Note: the PDK is modified. The flow below ran on IHP SG13G2 with a modified .lib file, in which the cells' delays, pin capacitances and power were randomly rescaled. The results are therefore not those of the original IHP SG13G2. The other PDK files (.lef, .gds, wire RC) are unchanged.

**src/rtl/cmp_unit_pkg.sv**
```systemverilog
// Shared ALU constants for the compare unit.
//
// Holds the datapath width, the bit positions of the {N,Z,C,V} status
// flags, the flag vector type and a helper that assembles a flag vector
// from individual flag bits so every user agrees on the bit order.
package cmp_unit_pkg;

    // Operand width of the compare datapath.
    localparam int unsigned DataWidth = 32;

    // Status flag vector layout: bit3=N, bit2=Z, bit1=C, bit0=V.
    localparam int unsigned NumFlags = 4;
    localparam int unsigned FlagN    = 3;
    localparam int unsigned FlagZ    = 2;
    localparam int unsigned FlagC    = 1;
    localparam int unsigned FlagV    = 0;

    typedef logic [DataWidth-1:0] data_t;
    typedef logic [NumFlags-1:0]  flags_t;

    // Flag value loaded on reset.
    localparam flags_t FlagsReset = '0;

    // Assemble a flag vector using the package bit indices.
    function automatic flags_t pack_flags(input logic n, input logic z,
                                          input logic c, input logic v);
        flags_t f;
        f        = '0;
        f[FlagN] = n;
        f[FlagZ] = z;
        f[FlagC] = c;
        f[FlagV] = v;
        return f;
    endfunction

endpackage

```
**src/rtl/cmp_sub33.sv**
```systemverilog
// 33-bit subtract and status flag derivation, purely combinational.
//
// Ports:
//   a_i     : minuend (signed interpretation for N/V, unsigned for C)
//   b_i     : subtrahend
//   flags_o : {N,Z,C,V} of a_i - b_i
module cmp_sub33
    import cmp_unit_pkg::*;
(
    input  logic [DataWidth-1:0] a_i,
    input  logic [DataWidth-1:0] b_i,
    output logic [NumFlags-1:0]  flags_o
);

    // One extra bit captures the carry out of the two's-complement add.
    logic [DataWidth:0]   diff;
    logic [DataWidth-1:0] result;
    logic                 flag_n;
    logic                 flag_z;
    logic                 flag_c;
    logic                 flag_v;

    always_comb begin
        // a + ~b + 1 with carry out; carry set means no borrow (a >= b unsigned).
        diff   = {1'b0, a_i} + {1'b0, ~b_i} + {{DataWidth{1'b0}}, 1'b1};
        result = diff[DataWidth-1:0];

        flag_n = result[DataWidth-1];
        flag_z = (result == '0);
        flag_c = diff[DataWidth];
        // Overflow only possible when operand signs differ; then it shows
        // as the result sign disagreeing with the minuend sign.
        flag_v = (a_i[DataWidth-1] != b_i[DataWidth-1]) &&
                 (result[DataWidth-1] != a_i[DataWidth-1]);

        flags_o = pack_flags(flag_n, flag_z, flag_c, flag_v);
    end

endmodule

```
**src/rtl/cmp_unit.sv**
```systemverilog
// Compare unit: registered {N,Z,C,V} status flags from In1 - In2.
//
// Ports:
//   clk      : rising-edge clock
//   reset    : synchronous active-high reset, clears New_Flag
//   In1      : signed minuend
//   In2      : signed subtrahend
//   Flag     : current flags {N,Z,C,V}, passed through when S=0
//   S        : 1 = load flags from the compare, 0 = load Flag
//   New_Flag : registered flags, one cycle after sampling
module cmp_unit
    import cmp_unit_pkg::*;
(
    input  logic                 clk,
    input  logic                 reset,
    input  logic [DataWidth-1:0] In1,
    input  logic [DataWidth-1:0] In2,
    input  logic [NumFlags-1:0]  Flag,
    input  logic                 S,
    output logic [NumFlags-1:0]  New_Flag
);

    flags_t cmp_flags;
    flags_t flags_d;
    flags_t flags_q;

    cmp_sub33 u_sub33 (
        .a_i     (In1),
        .b_i     (In2),
        .flags_o (cmp_flags)
    );

    always_comb begin
        flags_d = S ? cmp_flags : Flag;
    end

    always_ff @(posedge clk) begin
        if (reset) begin
            flags_q <= FlagsReset;
        end else begin
            flags_q <= flags_d;
        end
    end

    assign New_Flag = flags_q;

endmodule

```
**config.mk**
```make
export PLATFORM = ihp-sg13g2
export DESIGN_NAME = cmp_unit
export DESIGN_NICKNAME = d
export VERILOG_FILES = /design/src/rtl/cmp_unit_pkg.sv /design/src/rtl/cmp_sub33.sv /design/src/rtl/cmp_unit.sv
export SDC_FILE = /design/constraint.sdc
export NUM_CORES = 1
export LEC_CHECK = 0
export BUFFER_PORTS_ARGS = -buffer_cell sg13g2_buf_2
export CAP_MARGIN = 20
export CORE_MARGIN = 20
export CORE_UTILIZATION = 45
export DETAILED_ROUTE_END_ITERATION = 6
export HOLD_SLACK_MARGIN = 0.15
export LIB_FILES = /design/modified/sg13g2_stdcell_typ_1p20V_25C.lib
export PLACE_DENSITY = 0.75
export REMOVE_ABC_BUFFERS = 1
export SYNTH_ARGS = -nofsm -noshare
export SYNTH_HDL_FRONTEND = slang
export SYNTH_HIERARCHICAL = 1
export SYNTH_SLANG_ARGS = --single-unit
export TNS_END_PERCENT = 50
```
**constraint.sdc**
```tcl
create_clock -name clk -period 2.85 [get_ports clk]
set_input_delay 0 -clock clk [delete_from_list [all_inputs] [get_ports clk]]
set_output_delay 0 -clock clk [all_outputs]
set_load 0.01 [all_outputs]
```
**ihp-sg13g2_excerpts/config.mk**
```make
# Excerpt of ihp-sg13g2/config.mk
# The design's config.mk overrides what is set with ?=.
export DONT_USE_CELLS += \
sg13g2_lgcp_1 \
sg13g2_sighold \
sg13g2_slgcp_1 \
sg13g2_dfrbp_2
export IO_PLACER_V ?= Metal2
export IO_PLACER_H ?= Metal3
export MIN_ROUTING_LAYER    ?= Metal2
export MAX_ROUTING_LAYER    ?= Metal5
```
**ihp-sg13g2_excerpts/tech.lef**
```lef
# Excerpt of ihp-sg13g2/lef/sg13g2_tech.lef
LAYER Metal2
  TYPE ROUTING ;
  DIRECTION VERTICAL ;
  PITCH 0.48 ;
  WIDTH 0.20 ;
END Metal2
LAYER Metal3
  TYPE ROUTING ;
  DIRECTION HORIZONTAL ;
  PITCH 0.42 ;
  WIDTH 0.20 ;
END Metal3
LAYER Metal4
  TYPE ROUTING ;
  DIRECTION VERTICAL ;
  PITCH 0.48 ;
  WIDTH 0.20 ;
END Metal4
LAYER Metal5
  TYPE ROUTING ;
  DIRECTION HORIZONTAL ;
  PITCH 0.42 ;
  WIDTH 0.20 ;
END Metal5
# Excerpt of ihp-sg13g2/lef/sg13g2_stdcell.lef
SITE CoreSite
  CLASS CORE ;
  SIZE 0.48 BY 3.78 ;
END CoreSite
```
**ihp-sg13g2_excerpts/setRC.tcl**
```tcl
# Excerpt of ihp-sg13g2/setRC.tcl
# Resistance in kohm and capacitance in pF, per um of wire. Final timing uses extracted values instead.
set_layer_rc -layer Metal2 -resistance 2.53519E-03 -capacitance 1.69121E-04
set_layer_rc -layer Metal3 -resistance 1.54329E-03 -capacitance 1.82832E-04
set_layer_rc -layer Metal4 -resistance 6.31424E-04 -capacitance 1.66454E-04
set_layer_rc -layer Metal5 -resistance 6.84051E-04 -capacitance 8.57431E-05
set_wire_rc -signal -resistance 2.07259E-03 -capacitance 1.73072E-04
set_wire_rc -clock -resistance 2.48603E-03 -capacitance 1.44812E-04
```
**ihp-sg13g2_excerpts/modified/cells.lib**
```liberty
/* modified .lib (not the original values) */
/* An excerpt, not the whole library; the values are the modified ones that the flow read. Cells:
   for some kinds of gate, the type with the most total area after synthesis of run 1. Some cells of
   the worst setup path after synthesis of run 1 are included. Some of that path's arcs have their
   delay table, with only the index points near the path's slews and loads. Of an arc's conditions,
   only those that set its delay on the path are kept. Further tables are examples, with their first
   few index points only. Other cells, attributes and tables are omitted. */
/* /design/modified/sg13g2_stdcell_typ_1p20V_25C.lib (modified) */
library (sg13g2_stdcell_typ_1p20V_25C) {
  delay_model : table_lookup;
  capacitive_load_unit (1,pf);
  leakage_power_unit : "1pW";
  time_unit : "1ns";
  voltage_unit : "1V";
  nom_voltage : 1.2;
  power_lut_template (POWER_7x7ds1) {
    variable_1 : input_transition_time;
    variable_2 : total_output_net_capacitance;
  }
  lu_table_template (TIMING_DELAY_7x7ds1) {
    variable_1 : input_net_transition;
    variable_2 : total_output_net_capacitance;
  }
  cell (sg13g2_a21oi_1) {
    area : 9.072;
    cell_leakage_power : 207.203;
    pin (Y) {
      direction : "output";
      function : "!((A1*A2)+B1)";
      timing () {
        related_pin : "A1";
        timing_sense : negative_unate;
        timing_type : combinational;
        cell_rise (TIMING_DELAY_7x7ds1) {
          index_1 ("0.0186, 0.0966, 0.174");
          index_2 ("0.001, 0.0234");
          values ( \
            "0.0258006, 0.0982867", \
            "0.0399563, 0.116139", \
            "0.0477051, 0.131149" \
          );
        }
      }
    }
    pin (A1) {
      direction : "input";
      capacitance : 0.00352629;
      rise_capacitance : 0.00349353;
      fall_capacitance : 0.00355905;
    }
    pin (A2) {
      direction : "input";
      capacitance : 0.0035679;
      rise_capacitance : 0.00362211;
      fall_capacitance : 0.0035137;
    }
    pin (B1) {
      direction : "input";
      capacitance : 0.0033676;
      rise_capacitance : 0.0034501;
      fall_capacitance : 0.00328511;
    }
  }
  cell (sg13g2_and2_1) {
    area : 9.072;
    cell_leakage_power : 287.605;
    pin (X) {
      direction : "output";
      function : "(A*B)";
    }
    pin (A) {
      direction : "input";
      capacitance : 0.00259341;
      rise_capacitance : 0.00259526;
      fall_capacitance : 0.00259155;
    }
    pin (B) {
      direction : "input";
      capacitance : 0.00258684;
      rise_capacitance : 0.00264129;
      fall_capacitance : 0.00253239;
    }
  }
  cell (sg13g2_and3_1) {
    area : 12.7008;
    pin (X) {
      direction : "output";
      function : "(A*B*C)";
      timing () {
        related_pin : "A";
        timing_sense : positive_unate;
        timing_type : combinational;
        cell_rise (TIMING_DELAY_7x7ds1) {
          index_1 ("0.0186, 0.0966, 0.174");
          index_2 ("0.001, 0.0234");
          values ( \
            "0.0818094, 0.150612", \
            "0.110747, 0.180014", \
            "0.131813, 0.202477" \
          );
        }
      }
    }
    pin (A) {
      direction : "input";
      capacitance : 0.00258643;
      rise_capacitance : 0.00257917;
      fall_capacitance : 0.00259369;
    }
    pin (B) {
      direction : "input";
      capacitance : 0.0025647;
      rise_capacitance : 0.00260766;
      fall_capacitance : 0.00252174;
    }
    pin (C) {
      direction : "input";
      capacitance : 0.00257293;
      rise_capacitance : 0.00262814;
      fall_capacitance : 0.00251772;
    }
  }
  cell (sg13g2_buf_1) {
    area : 7.2576;
    cell_leakage_power : 167.682;
    pin (X) {
      direction : "output";
      function : "A";
      timing () {
        related_pin : "A";
        timing_sense : positive_unate;
        timing_type : combinational;
        cell_rise (TIMING_DELAY_7x7ds1) {
          index_1 ("0.0186, 0.0966");
          index_2 ("0.001, 0.0234");
          values ( \
            "0.0497009, 0.115315", \
            "0.0829743, 0.149228" \
          );
        }
      }
    }
    pin (A) {
      direction : "input";
      capacitance : 0.00242183;
      rise_capacitance : 0.00245322;
      fall_capacitance : 0.00239043;
    }
  }
  cell (sg13g2_dfrbpq_1) {
    area : 48.9888;
    cell_leakage_power : 1255.87;
    pin (Q) {
      direction : "output";
      function : "IQ";
      timing () {
        related_pin : "CLK";
        timing_sense : non_unate;
        timing_type : rising_edge;
        cell_rise (TIMING_DELAY_7x7ds1) {
          index_1 ("0.0186, 0.0966, 0.174");
          index_2 ("0.001, 0.0234, 0.039");
          values ( \
            "0.107855, 0.152874, 0.182762", \
            "0.133779, 0.179194, 0.209162", \
            "0.151491, 0.196822, 0.226783" \
          );
        }
      }
    }
    pin (CLK) {
      direction : "input";
      capacitance : 0.00340671;
      rise_capacitance : 0.0036523;
      fall_capacitance : 0.00312018;
    }
    pin (D) {
      direction : "input";
      capacitance : 0.00174613;
      rise_capacitance : 0.00173372;
      fall_capacitance : 0.00175856;
    }
    pin (RESET_B) {
      direction : "input";
      capacitance : 0.00625659;
      rise_capacitance : 0.00626881;
      fall_capacitance : 0.00624641;
    }
    ff (IQ,IQN) {
      clear : "RESET_B'";
      clocked_on : "CLK";
      next_state : "D";
    }
  }
  cell (sg13g2_inv_1) {
    area : 5.4432;
    cell_leakage_power : 162.548;
    pin (Y) {
      direction : "output";
      function : "!(A)";
      timing () {
        related_pin : "A";
        timing_sense : negative_unate;
        timing_type : combinational;
        cell_rise (TIMING_DELAY_7x7ds1) {
          index_1 ("0.0186, 0.0966");
          index_2 ("0.001, 0.0234, 0.039");
          values ( \
            "0.0141896, 0.0585789, 0.0884145", \
            "0.027485, 0.0878915, 0.118916" \
          );
        }
      }
    }
    pin (A) {
      direction : "input";
      capacitance : 0.00324022;
      rise_capacitance : 0.0032987;
      fall_capacitance : 0.00318175;
    }
  }
  cell (sg13g2_mux2_1) {
    area : 18.144;
    cell_leakage_power : 305.46;
    pin (X) {
      direction : "output";
      function : "(!S*A0)+(S*A1)";
      timing () {
        related_pin : "S";
        timing_sense : positive_unate;
        timing_type : combinational;
        when : "(!A0 * A1)";
        cell_rise (TIMING_DELAY_7x7ds1) {
          index_1 ("0.0186, 0.0966, 0.174");
          index_2 ("0.001, 0.0234, 0.039");
          values ( \
            "0.0630808, 0.117119, 0.151194", \
            "0.0884629, 0.142962, 0.177122", \
            "0.106638, 0.161999, 0.19623" \
          );
        }
      }
    }
    pin (A0) {
      direction : "input";
      capacitance : 0.00367033;
      rise_capacitance : 0.00372637;
      fall_capacitance : 0.00361427;
    }
    pin (A1) {
      direction : "input";
      capacitance : 0.00380769;
      rise_capacitance : 0.00386351;
      fall_capacitance : 0.00375186;
    }
    pin (S) {
      direction : "input";
      capacitance : 0.00666641;
      rise_capacitance : 0.0067275;
      fall_capacitance : 0.00660532;
    }
  }
  cell (sg13g2_nand2b_1) {
    area : 9.072;
    cell_leakage_power : 291.963;
    pin (Y) {
      direction : "output";
      function : "!(!A_N*B)";
      internal_power () {
        related_pin : "B";
        rise_power (POWER_7x7ds1) {
          index_1 ("0.0186, 0.0966");
          index_2 ("0.001, 0.0234");
          values ( \
            "0.00401305, 0.00431381", \
            "0.00372888, 0.00405471" \
          );
        }
      }
    }
    pin (A_N) {
      direction : "input";
      capacitance : 0.0029821;
      rise_capacitance : 0.00302189;
      fall_capacitance : 0.00294231;
    }
    pin (B) {
      direction : "input";
      capacitance : 0.00402374;
      rise_capacitance : 0.00418113;
      fall_capacitance : 0.00386636;
    }
  }
  cell (sg13g2_nand4_1) {
    area : 10.8864;
    pin (Y) {
      direction : "output";
      function : "!(A*B*C*D)";
      timing () {
        related_pin : "D";
        timing_sense : negative_unate;
        timing_type : combinational;
        cell_fall (TIMING_DELAY_7x7ds1) {
          index_1 ("0.0186, 0.0966");
          index_2 ("0.001, 0.0234, 0.039");
          values ( \
            "0.0605581, 0.19045, 0.27991", \
            "0.0794196, 0.211689, 0.301413" \
          );
        }
      }
    }
    pin (A) {
      direction : "input";
      capacitance : 0.00381847;
      rise_capacitance : 0.00386029;
      fall_capacitance : 0.00377664;
    }
    pin (B) {
      direction : "input";
      capacitance : 0.00400375;
      rise_capacitance : 0.00413228;
      fall_capacitance : 0.00387521;
    }
    pin (C) {
      direction : "input";
      capacitance : 0.00402866;
      rise_capacitance : 0.0041741;
      fall_capacitance : 0.00388323;
    }
    pin (D) {
      direction : "input";
      capacitance : 0.00398912;
      rise_capacitance : 0.00415129;
      fall_capacitance : 0.00382697;
    }
  }
  cell (sg13g2_nor2b_1) {
    area : 9.072;
    cell_leakage_power : 211.018;
    pin (Y) {
      direction : "output";
      function : "!(A+!B_N)";
      internal_power () {
        related_pin : "B_N";
        rise_power (POWER_7x7ds1) {
          index_1 ("0.0186, 0.0966");
          index_2 ("0.001, 0.0234, 0.039");
          values ( \
            "0.00502072, 0.00521318, 0.00519944", \
            "0.00490607, 0.00515243, 0.00526023" \
          );
        }
      }
    }
    pin (A) {
      direction : "input";
      capacitance : 0.00298195;
      rise_capacitance : 0.00305733;
      fall_capacitance : 0.00290657;
    }
    pin (B_N) {
      direction : "input";
      capacitance : 0.00231125;
      rise_capacitance : 0.00234205;
      fall_capacitance : 0.00228045;
    }
  }
  cell (sg13g2_nor3_2) {
    area : 16.3296;
    pin (Y) {
      direction : "output";
      function : "!(A+B+C)";
      timing () {
        related_pin : "A";
        timing_sense : negative_unate;
        timing_type : combinational;
        cell_rise (TIMING_DELAY_7x7ds1) {
          index_1 ("0.0186, 0.0966");
          index_2 ("0.001, 0.0468");
          values ( \
            "0.041194, 0.161963", \
            "0.0559853, 0.178104" \
          );
        }
      }
    }
    pin (A) {
      direction : "input";
      capacitance : 0.00587488;
      rise_capacitance : 0.00580779;
      fall_capacitance : 0.00594198;
    }
    pin (B) {
      direction : "input";
      capacitance : 0.00586684;
      rise_capacitance : 0.00586515;
      fall_capacitance : 0.00586851;
    }
    pin (C) {
      direction : "input";
      capacitance : 0.00568329;
      rise_capacitance : 0.00585801;
      fall_capacitance : 0.00550855;
    }
  }
  cell (sg13g2_o21ai_1) {
    area : 9.072;
    cell_leakage_power : 158.3;
    pin (Y) {
      direction : "output";
      function : "!((A1+A2)*B1)";
      timing () {
        related_pin : "A2";
        timing_sense : negative_unate;
        timing_type : combinational;
        cell_rise (TIMING_DELAY_7x7ds1) {
          index_1 ("0.0186, 0.0966");
          index_2 ("0.001, 0.0234");
          values ( \
            "0.0315813, 0.116837", \
            "0.0474646, 0.136076" \
          );
        }
      }
      internal_power () {
        related_pin : "B1";
        rise_power (POWER_7x7ds1) {
          index_1 ("0.0186, 0.0966, 0.174");
          index_2 ("0.001, 0.0234, 0.039");
          values ( \
            "0.00245112, 0.00319442, 0.00318338", \
            "0.00222914, 0.00285281, 0.00290921", \
            "0.00244375, 0.00264344, 0.0028408" \
          );
        }
      }
    }
    pin (A1) {
      direction : "input";
      capacitance : 0.00465274;
      rise_capacitance : 0.00478057;
      fall_capacitance : 0.00452491;
    }
    pin (A2) {
      direction : "input";
      capacitance : 0.00461003;
      rise_capacitance : 0.00486801;
      fall_capacitance : 0.00435205;
    }
    pin (B1) {
      direction : "input";
      capacitance : 0.00442929;
      rise_capacitance : 0.00455348;
      fall_capacitance : 0.0043051;
    }
  }
  cell (sg13g2_or4_1) {
    area : 14.5152;
    cell_leakage_power : 223.396;
    pin (X) {
      direction : "output";
      function : "(A+B+C+D)";
      timing () {
        related_pin : "B";
        timing_sense : positive_unate;
        timing_type : combinational;
        cell_fall (TIMING_DELAY_7x7ds1) {
          index_1 ("0.0186, 0.0966");
          index_2 ("0.001, 0.0234");
          values ( \
            "0.103355, 0.152907", \
            "0.118475, 0.168116" \
          );
        }
      }
    }
    pin (A) {
      direction : "input";
      capacitance : 0.00256197;
      rise_capacitance : 0.00257501;
      fall_capacitance : 0.00254893;
    }
    pin (B) {
      direction : "input";
      capacitance : 0.00247218;
      rise_capacitance : 0.00250693;
      fall_capacitance : 0.00243744;
    }
    pin (C) {
      direction : "input";
      capacitance : 0.00243975;
      rise_capacitance : 0.00249022;
      fall_capacitance : 0.00238929;
    }
    pin (D) {
      direction : "input";
      capacitance : 0.00235847;
      rise_capacitance : 0.0024617;
      fall_capacitance : 0.00225523;
    }
  }
  cell (sg13g2_tiehi) {
    area : 7.2576;
    cell_leakage_power : 87.0991;
    pin (L_HI) {
      direction : "output";
      function : "1";
    }
  }
  cell (sg13g2_xnor2_1) {
    area : 14.5152;
    cell_leakage_power : 407.063;
    pin (Y) {
      direction : "output";
      function : "!(A^B)";
      timing () {
        related_pin : "B";
        timing_sense : non_unate;
        timing_type : combinational;
        cell_rise (TIMING_DELAY_7x7ds1) {
          index_1 ("0.0186, 0.0966, 0.174");
          index_2 ("0.001, 0.0234");
          values ( \
            "0.0395976, 0.151376", \
            "0.0633688, 0.181627", \
            "0.0782772, 0.210417" \
          );
        }
      }
    }
    pin (A) {
      direction : "input";
      capacitance : 0.00579044;
      rise_capacitance : 0.00582463;
      fall_capacitance : 0.00575626;
    }
    pin (B) {
      direction : "input";
      capacitance : 0.00524096;
      rise_capacitance : 0.0052629;
      fall_capacitance : 0.00521902;
    }
  }
}
```
Results with the modified .lib:
# Word level (Yosys, flattened, before mapping)
# Index checks and enable logic that the tools add are counted.
totals:
  register_bits: 4
  elab_cells: 9
classes:
  n_eq_ne: 2
  reduce_logical: 2
  n_addsub: 2
  n_bitwise: 1
  muxes: 1
ops:
  columns: ["cell", "count"]
  rows:
  - ["adder 32 x 32 -> 33 bit", 1]
  - ["adder 33 x 1 -> 33 bit (second input constant)", 1]
  - ["zero test 32 bit", 1]
  - ["inverter 32 bit", 1]
  - ["2-to-1 mux 4 bit", 1]
  - ["!= test 1 bit", 2]
  - ["logical AND 1 bit", 1]

# Depth between registers and ports, before layout
# Gate-level depths: netlist of run 1.
logic_depth:
  ltp_word: 6
  depth_mapped: 18
  depth_no_buf: 14

# Cells and area by module
# The synthesis of run 1 kept the hierarchy.
by_module_without_submodules:
  columns: ["module", "area_per_inst_um2", "cells_each", "instances", "seq_area_each_um2"]
  rows:
  - ["cmp_sub33", 3387.3, 353, 1, 0.0]
  - ["cmp_unit", 304.8, 17, 1, 196.0]

# Least setup slack after synthesis of run 1
# No wires, ideal clock.
synth_path:
  kind: "in2reg"
  from: "input port In2[10]"
  to: "register flags_q[2], in the netlist New_Flag[2]"
  t_arrival_ps: 1193
  t_required_ps: 2769
  setup_slack_ps: 1576
  cell_stages: 16
  cell_sequence: "buf_4 -> xnor2_1 -> and3_1 -> o21ai_1 -> or2_1 -> o21ai_1 -> mux2_1 -> nand4_1 -> nor3_2 -> nand4_1 -> or4_1 -> or4_1 -> nor4_2 -> buf_1 -> nand2_1 -> a21oi_1"
synth_via:
  elab_chain_len: 5
synth_lines:
  columns: ["item", "line", "rtl"]
  rows:
  - ["start: declaration", "cmp_unit.sv:17", "input logic [DataWidth-1:0] In2,"]
  - ["inverter 32 bit", "cmp_sub33.sv:25", "diff = {1'b0, a_i} + {1'b0, ~b_i} + {{DataWidth{1'b0}}, 1'b1};"]
  - ["adder 32 x 32 -> 33 bit", "cmp_sub33.sv:25", null]
  - ["adder 33 x 1 -> 33 bit", "cmp_sub33.sv:25", null]
  - ["zero test 32 bit", "cmp_sub33.sv:29", "flag_z = (result == '0);"]
  - ["net u_sub33.flag_z", "cmp_sub33.sv:19", "logic flag_z;"]
  - ["2-to-1 mux 4 bit", "cmp_unit.sv:34", "flags_d = S ? cmp_flags : Flag;"]
  - ["end signal: assignment", "cmp_unit.sv:39", "flags_q <= FlagsReset;"]
  - ["end signal: assignment", "cmp_unit.sv:41", "flags_q <= flags_d;"]
  - ["end: declaration", "cmp_unit.sv:25", "flags_t flags_q;"]
# The timed path passes the listed nets, and every way through them passes these cells.
# A chain may end at the register's enable or synchronous reset.

# Worst setup path in the final report of run 1
layout_path:
  from: "input port In2[8]"
  to: "register flags_q[2], in the netlist New_Flag[2]"
layout_via:
  elab_chain_len: 5
layout_lines:
  columns: ["item", "line", "rtl"]
  rows:
  - ["inverter 32 bit", "cmp_sub33.sv:25", null]
  - ["adder 32 x 32 -> 33 bit", "cmp_sub33.sv:25", null]
  - ["adder 33 x 1 -> 33 bit", "cmp_sub33.sv:25", null]
  - ["zero test 32 bit", "cmp_sub33.sv:29", null]
  - ["net cmp_flags[2]", "cmp_unit.sv:23", "flags_t cmp_flags;"]
  - ["2-to-1 mux 4 bit", "cmp_unit.sv:34", null]
# The timed path passes the listed nets, and every way through them passes these cells.

# Use of the excerpt's cells after synthesis of run 1
synth_cells_by_type:
  columns: ["lib_cell", "count", "area_um2"]
  rows:
  - ["nand2b_1", 42, 381.0]
  - ["o21ai_1", 41, 372.0]
  - ["nor2b_1", 34, 308.4]
  - ["a21oi_1", 28, 254.0]
  - ["xnor2_1", 14, 203.2]
  - ["dfrbpq_1", 4, 196.0]
  - ["mux2_1", 10, 181.4]
  - ["inv_1", 25, 136.1]
  - ["nand4_1", 8, 87.1]
  - ["buf_1", 11, 79.8]
  - ["or4_1", 5, 72.6]
  - ["and2_1", 6, 54.4]
  - ["and3_1", 4, 50.8]
  - ["nor3_2", 1, 16.3]
  - ["tiehi", 1, 7.3]
  - ["types not in the excerpt (17)", 136, 1291.7]
  - ["all cells", 370, 3692.2]

# Slew, load and delay along the worst setup path after synthesis of run 1
# No wires, ideal clock.
synth_path_start:
  kind: "in2reg"
  port_arrival_ns: 0.0000
synth_path_arcs:
  columns: ["lib_cell", "pins", "edge_in_out", "input_transition_ns", "load_pF", "cell_delay_ns", "out_arrival_ns"]
  rows:
  - ["buf_4", "A->X", "rise->rise", 0.0000, 0.0240, 0.0796, 0.0796]
  - ["xnor2_1", "B->Y", "rise->rise", 0.0403, 0.0108, 0.0959, 0.1755]
  - ["and3_1", "A->X", "rise->rise", 0.1010, 0.0046, 0.1230, 0.2984]
  - ["o21ai_1", "B1->Y", "rise->fall", 0.0364, 0.0081, 0.0359, 0.3344]
  - ["or2_1", "B->X", "fall->fall", 0.0367, 0.0087, 0.0660, 0.4004]
  - ["o21ai_1", "A2->Y", "fall->rise", 0.0256, 0.0165, 0.0921, 0.4924]
  - ["mux2_1", "S->X", "rise->rise", 0.1060, 0.0042, 0.0984, 0.5908]
  - ["nand4_1", "D->Y", "rise->fall", 0.0292, 0.0059, 0.0919, 0.6826]
  - ["nor3_2", "A->Y", "fall->rise", 0.0772, 0.0042, 0.0607, 0.7434]
  - ["nand4_1", "C->Y", "rise->fall", 0.0394, 0.0023, 0.0701, 0.8135]
  - ["or4_1", "D->X", "fall->fall", 0.0494, 0.0024, 0.0892, 0.9027]
  - ["or4_1", "B->X", "fall->fall", 0.0230, 0.0055, 0.1141, 1.0168]
  - ["nor4_2", "D->Y", "fall->rise", 0.0284, 0.0024, 0.0438, 1.0605]
  - ["buf_1", "A->X", "rise->rise", 0.0498, 0.0039, 0.0715, 1.1321]
  - ["nand2_1", "A->Y", "rise->fall", 0.0275, 0.0036, 0.0319, 1.1640]
  - ["a21oi_1", "A1->Y", "fall->rise", 0.0252, 0.0017, 0.0294, 1.1934]
synth_path_end:
  t_arrival_ns: 1.1934
  t_required_ns: 2.7695
  setup_slack_ns: 1.5761

Results with the modified .lib:
==> flow_metrics.env, run 1 <==
export IMPL_start_util=0.4706
export IMPL_synthXorXnorAreaFrac=0.06683
export IMPL_synth_mux_area_fraction=0.04914
export IMPL_clkTransAtPathRegs_ns=0.03
export IMPL_synth_distinct_cells=32
export IMPL_hold_path_depth=1
export IMPL_first_pass_iters=4
export IMPL_maxCapViolations=0
export IMPL_hp_start="New_Flag[0]$_SDFF_PP0_"
export IMPL_wl_um=9036
export IMPL_utilization=0.5740
export IMPL_antenna_found_initial=0
export IMPL_cts_max_level=1
export IMPL_grt_overflow_total=0
export IMPL_clk_path_buf_depth=2
export IMPL_clock_root_buffer="buf_4"
export IMPL_final_cell_mix="74 x buf_2, 42 x nand2b_1, 41 x o21ai_1"
export IMPL_track_usage=0.07007
export IMPL_clock_sinks=4
export IMPL_synth_compound_area_frac=0.2599
export IMPL_cp_end_kind="flip-flop"
export IMPL_area_delta_synth_final_pct=21.97
export IMPL_max_freq_mhz=614.8
export IMPL_ios=75
export IMPL_wl_per_cell_um=20.17
export IMPL_ys_seq_area_frac=0.05307
export IMPL_fin_nets=521
export IMPL_n_antenna_cell=0
export IMPL_startpoint_type="input port"
export IMPL_synth_area_leaders="nand2b_1 10%, o21ai_1 10%, nor2b_1 8.4%"
export IMPL_yosys_area_share_simple=0.5017
export IMPL_rows=23
export IMPL_postRouteAntennaNets=0
export IMPL_grt_pass1_wl_um=14390
export IMPL_relSlewSlack=0.9066
export IMPL_n_tap_cell=0
export IMPL_synth_warning_count=4
export IMPL_cts_tree="done"
export IMPL_place_hpwl_um=7687
export IMPL_hold_viol=0
export IMPL_die_y_um=130.6
export IMPL_avgSynthCellArea_um2=9.979
export IMPL_cp_arrival_ns=1.70
export IMPL_whs_endpoint="New_Flag[0]"
export IMPL_leakage_uw=0.3579
export IMPL_power_uw=509.4
export IMPL_tightest_slew_ns=0.2341
export IMPL_drc=0
export IMPL_synth_comb_area_leader="simple AND/OR/NAND/NOR gates"
export IMPL_drive_gt1_frac=0.1786
export IMPL_rsz0062_at_grt="false"
export IMPL_cts_buffers=3
export IMPL_via_count=2649
export IMPL_cp_max_fo=6
export IMPL_finalCriticalPeriod_ns=1.626
export IMPL_via_per_inst=5.913
export IMPL_post_cts_setup_buffer_count=0
export IMPL_worstPathRequired_ns=2.92
export IMPL_drv_fanout=0
export IMPL_status="finished clean"
export IMPL_portBuffers=74
export IMPL_synth_seq_cells=4
export IMPL_place_gp_congestion=0.5978
export IMPL_mostFrequentLayoutCell="buf_2"
export IMPL_slew_viol_final=0
export IMPL_syn_instance_count=370
export IMPL_first_global_vias=2628
export IMPL_setup_viol=0
export IMPL_synth_cell_area_mm2=0.003692
export IMPL_grt_max_degree=9
export IMPL_power_density_mw_per_mm2=113.1
export IMPL_fin_setup_tns_ns=0
export IMPL_dieArea_mm2=0.01705
export IMPL_vdd_drop_max_mv=0.8068
export IMPL_period_share=0.5707
export IMPL_fp_coreArea_mm2=0.007845
export IMPL_dr_first_iter_drc_count=187
export IMPL_synth_top_cell_by_area="nand2b_1"
export IMPL_path_class="in2reg"
export IMPL_largest_register_ffs=4
export IMPL_whs_ns=0.3400
export IMPL_synth_top_area_share=0.1032
export IMPL_fp_dieW_um=130.6
export IMPL_design_area_mm2=0.004503
export IMPL_placed_area_mm2=0.004280
export IMPL_hp_class="reg2out"
## final cells by class
cell class,instances,area (µm²)
tie,4,29.03
timing repair buffer,86,858.2
fill,491,3342
inverter,25,136.1
sequential,4,196.0
clock buffer,3,43.55
multi-input combinational,326,3241
## repair_timing
action / 4_1_cts / 5_1_grt
hold buffers: 11 / 0
resized for setup: 0 / 0
hold endpoints to repair: 4 / 0
## layer usage
| metal | global-route usage | vias up | wire (µm) |
|---|---|---|---|
| Metal4 | 0 | 2 | 160 |
| Metal5 | 0 | - | 35 |
| Metal1 | - | 1434 | - |
| Metal2 | 0.1832 | 1162 | 4993 |
| Metal3 | 0.1069 | 51 | 3847 |
## Yosys cell counts
library cell  count
nor4_2            1
or4_1             5
nand3_1          13
or3_1             2
a21oi_1          28
and3_1            4
dfrbpq_1          4
a221oi_1         12
nand3b_1          4
nor2b_1          34
or2_1             4
mux2_1           10
xnor2_1          14
nor2_1           29
xor2_1            3
buf_1            11
nand4_1           8
nor3_1            9
nor3_2            1
a21o_1            8
and2_1            6
a22oi_1           4
o21ai_1          41
nand2b_1         42
tiehi             1
nor4_1            5
a21oi_2           1
buf_2             2
and4_1            1
nand2_1          37
inv_1            25
buf_4             1
## cells by family after synthesis
| family | Yosys count |
|---|---|
| other cells | 1 |
| flops | 4 |
| simple gates | 205 |
| mux | 10 |
| xor+xnor | 17 |
| compound gates | 94 |
| buf+inv | 39 |
## worst max path at each step
stage | startpoint | end | slack, ns | cells after the start
4_1_cts | In2[8] | New_Flag[2]$_SDFF_PP0_ | 1.25 | 16
3_3_place_gp | In2[13] | New_Flag[2]$_SDFF_PP0_ | 1.49 | 15
5_1_grt | In1[8] | New_Flag[2]$_SDFF_PP0_ | 1.10 | 16
2_1_floorplan | In2[8] | New_Flag[2]$_SDFF_PP0_ | 1.64 | 14
6_report | In2[8] | New_Flag[2]$_SDFF_PP0_ | 1.22 | 16
3_5_place_dp | In2[8] | New_Flag[2]$_SDFF_PP0_ | 1.45 | 15
## power by group
| group | switching (µW) | internal, µW | total [µW] |
|---|---|---|---|
| Sequential | 0.479 | 112 | 113 |
| Clock | 15.2 | 45.4 | 60.9 |
| Combinational | 158 | 177 | 336 |
| Total | 174 | 335 | 509 |
## per-stage QoR
stage,instances,setup slack [ns]
6_report,448,1.224
5_1_grt,448,1.101
4_1_cts,448,1.245
3_5_place_dp,434,1.454
3_3_place_gp,434,1.488
2_1_floorplan,359,1.645
## worst max-delay path: stages
cell and delay, ns:
buf_2 0.07, xnor2_1 0.17, and3_1 0.16, o21ai_1 0.04
or2_1 0.07, o21ai_1 0.11, mux2_1 0.10, nand4_1 0.10
nor3_2 0.07, nand4_1 0.08, or4_1 0.10, or4_1 0.12
nor4_2 0.05, nand2_1 0.04, a21oi_1 0.04, dlygate4sd3_1 0.36
Note: power is estimated with default switching activity, not from simulation.
==> run 2, diff against run 1 <==
Clock period 2.85 ns to 1.6 ns, I/O delays scaled along.
Results with the modified .lib:
==> run 2 against run 1 <==
Effect of this change:
- via count increased by 2.3%
- global-route usage increased by 0.34 points
- sequential cell count unchanged
- cell count increased by 0.67%
- critical path depth unchanged
- routed wire length increased by 4.1%
- utilization increased by 0.42 points
- first-iteration DRC count decreased by 1.6%
- worst hold slack got worse by 0.18 ns
- sequential share of layout area about the same
- clock power increased by 82%
==> flow_metrics.env, run 2 (same netlist as run 1, synthesis figures left out) <==
export IMPL_maxCapViolations=0
export IMPL_drive_gt1_frac=0.1796
export IMPL_max_freq_mhz=703.7
export IMPL_rsz0062_at_grt="false"
export IMPL_fin_nets=524
export IMPL_path_buf_inv=2
export IMPL_area_delta_synth_final_pct=22.85
export IMPL_track_usage=0.07343
export IMPL_cts_tree="done"
export IMPL_antenna_found_initial=0
export IMPL_clk_path_buf_depth=2
export IMPL_start_util=0.4706
export IMPL_cp_max_fo=5
export IMPL_cts_buffers=3
export IMPL_first_pass_iters=4
export IMPL_relSlewSlack=0.8975
export IMPL_hp_class="in2reg"
export IMPL_place_hpwl_um=7667
export IMPL_finalCriticalPeriod_ns=1.421
export IMPL_grt_max_degree=9
export IMPL_fp_coreArea_mm2=0.007845
export IMPL_period_share=0.8882
export IMPL_highest_layer="Metal4"
export IMPL_clock_root_buffer="buf_4"
export IMPL_cts_max_level=1
export IMPL_slew_viol_final=0
export IMPL_final_cell_mix="73 x buf_2, 42 x nand2b_1, 41 x o21ai_1"
export IMPL_crit_path_max_incr_delay_ns=0.38
export IMPL_hold_viol=0
export IMPL_path_class="in2reg"
export IMPL_rows=23
export IMPL_grt_overflow_total=0
export IMPL_die_y_um=130.6
export IMPL_portBuffers=74
export IMPL_startpoint_type="input port"
export IMPL_wl_per_cell_um=20.85
export IMPL_via_per_inst=6.007
export IMPL_cp_arrival_ns=1.49
export IMPL_dr_first_iter_drc_count=184
export IMPL_via_count=2709
export IMPL_clock_sinks=4
export IMPL_drt_metal2_wl_um=5083
export IMPL_whs_ns=0.1602
export IMPL_vdd_drop_max_mv=2.478
export IMPL_grt_pass1_wl_um=15070
export IMPL_drc=0
export IMPL_tightest_slew_ns=0.2570
export IMPL_setup_viol=0
export IMPL_mostFrequentLayoutCell="buf_2"
export IMPL_crit_slowest_cell="dlygate4sd3_1"
export IMPL_power_density_mw_per_mm2=202.2
export IMPL_ios=75
export IMPL_status="finished clean"
export IMPL_first_global_vias=2650
export IMPL_dieArea_mm2=0.01705
export IMPL_wl_um=9402
export IMPL_clkTransAtPathRegs_ns=0.03
export IMPL_path_cells="buf_2 > xnor2_1 > nand4_1 > a221oi_1 > nor3_1 > o21ai_1 > o21ai_1 > a221oi_1 > nor2_1 > a21oi_2 > a21o_2 > nand3b_1 > o21ai_1 > nand2_1 > a21oi_1 > dlygate4sd3_1"
export IMPL_metal3_length_um=3975
export IMPL_drv_fanout=0
export IMPL_postRouteAntennaNets=0
export IMPL_metal4WireLength_um=343
export IMPL_largest_register_ffs=4
export IMPL_fp_dieW_um=130.6
export IMPL_power_uw=917.1
export IMPL_crit_path_frequent_cell="o21ai_1"
export IMPL_worstPathRequired_ns=1.67
export IMPL_leakage_uw=0.3587
export IMPL_n_tap_cell=0
export IMPL_cp_end_kind="flip-flop"
export IMPL_crit_family="compound AO/OA/AOI/OAI gates"
export IMPL_n_antenna_cell=0
export IMPL_fillCellCount=478
export IMPL_place_gp_congestion=0.5898
export IMPL_fin_setup_tns_ns=0
==> run 2: stage by stage <==
step	setup WS [ns]	std cells	area, µm²	utilization
2_1_floorplan	0.3950	359	3602	-
3_3_place_gp	0.2208	434	4280	0.5456
3_5_place_dp	0.1939	434	4280	0.5456
4_1_cts	0.08691	449	4520	0.5761
5_1_grt	0.04470	451	4536	0.5782
6_report	0.1790	451	4536	0.5782
==> run 2: repair_timing <==
action,4_1_cts,5_1_grt
hold endpoints to repair,4,0
setup buffers,0,3
hold buffers,12,0
resized for setup,0,3
setup endpoints to repair,0,3
==> run 2: where the power goes <==
part	internal [µW]	switching, µW
Sequential	200	0.914
Clock	81.0	29.6
Combinational	319	286
Total	600	316
==> run 2: layout make-up <==
cell class	count	area, µm²	share of cell area
multi-input combinational	326	3246	0.7156
timing repair buffer	89	885.4	0.1952
sequential	4	196.0	0.04320
inverter	25	136.1	0.03000
clock buffer	3	43.55	0.009600
tie	4	29.03	0.006400
==> run 2: worst paths after layout <==
path / from / to / slack (ns) / cells after the start
setup / recovery: In2[5] / New_Flag[0]$_SDFF_PP0_ / 0.18 / 16
hold / removal: In1[24] / New_Flag[2]$_SDFF_PP0_ / 0.16 / 8
==> run 2: metal layers <==
metal	up-vias	GRT usage
Metal4	0	0.002480
Metal2	1198	0.1926
Metal5	-	0
Metal3	65	0.1098
Metal1	1446	-
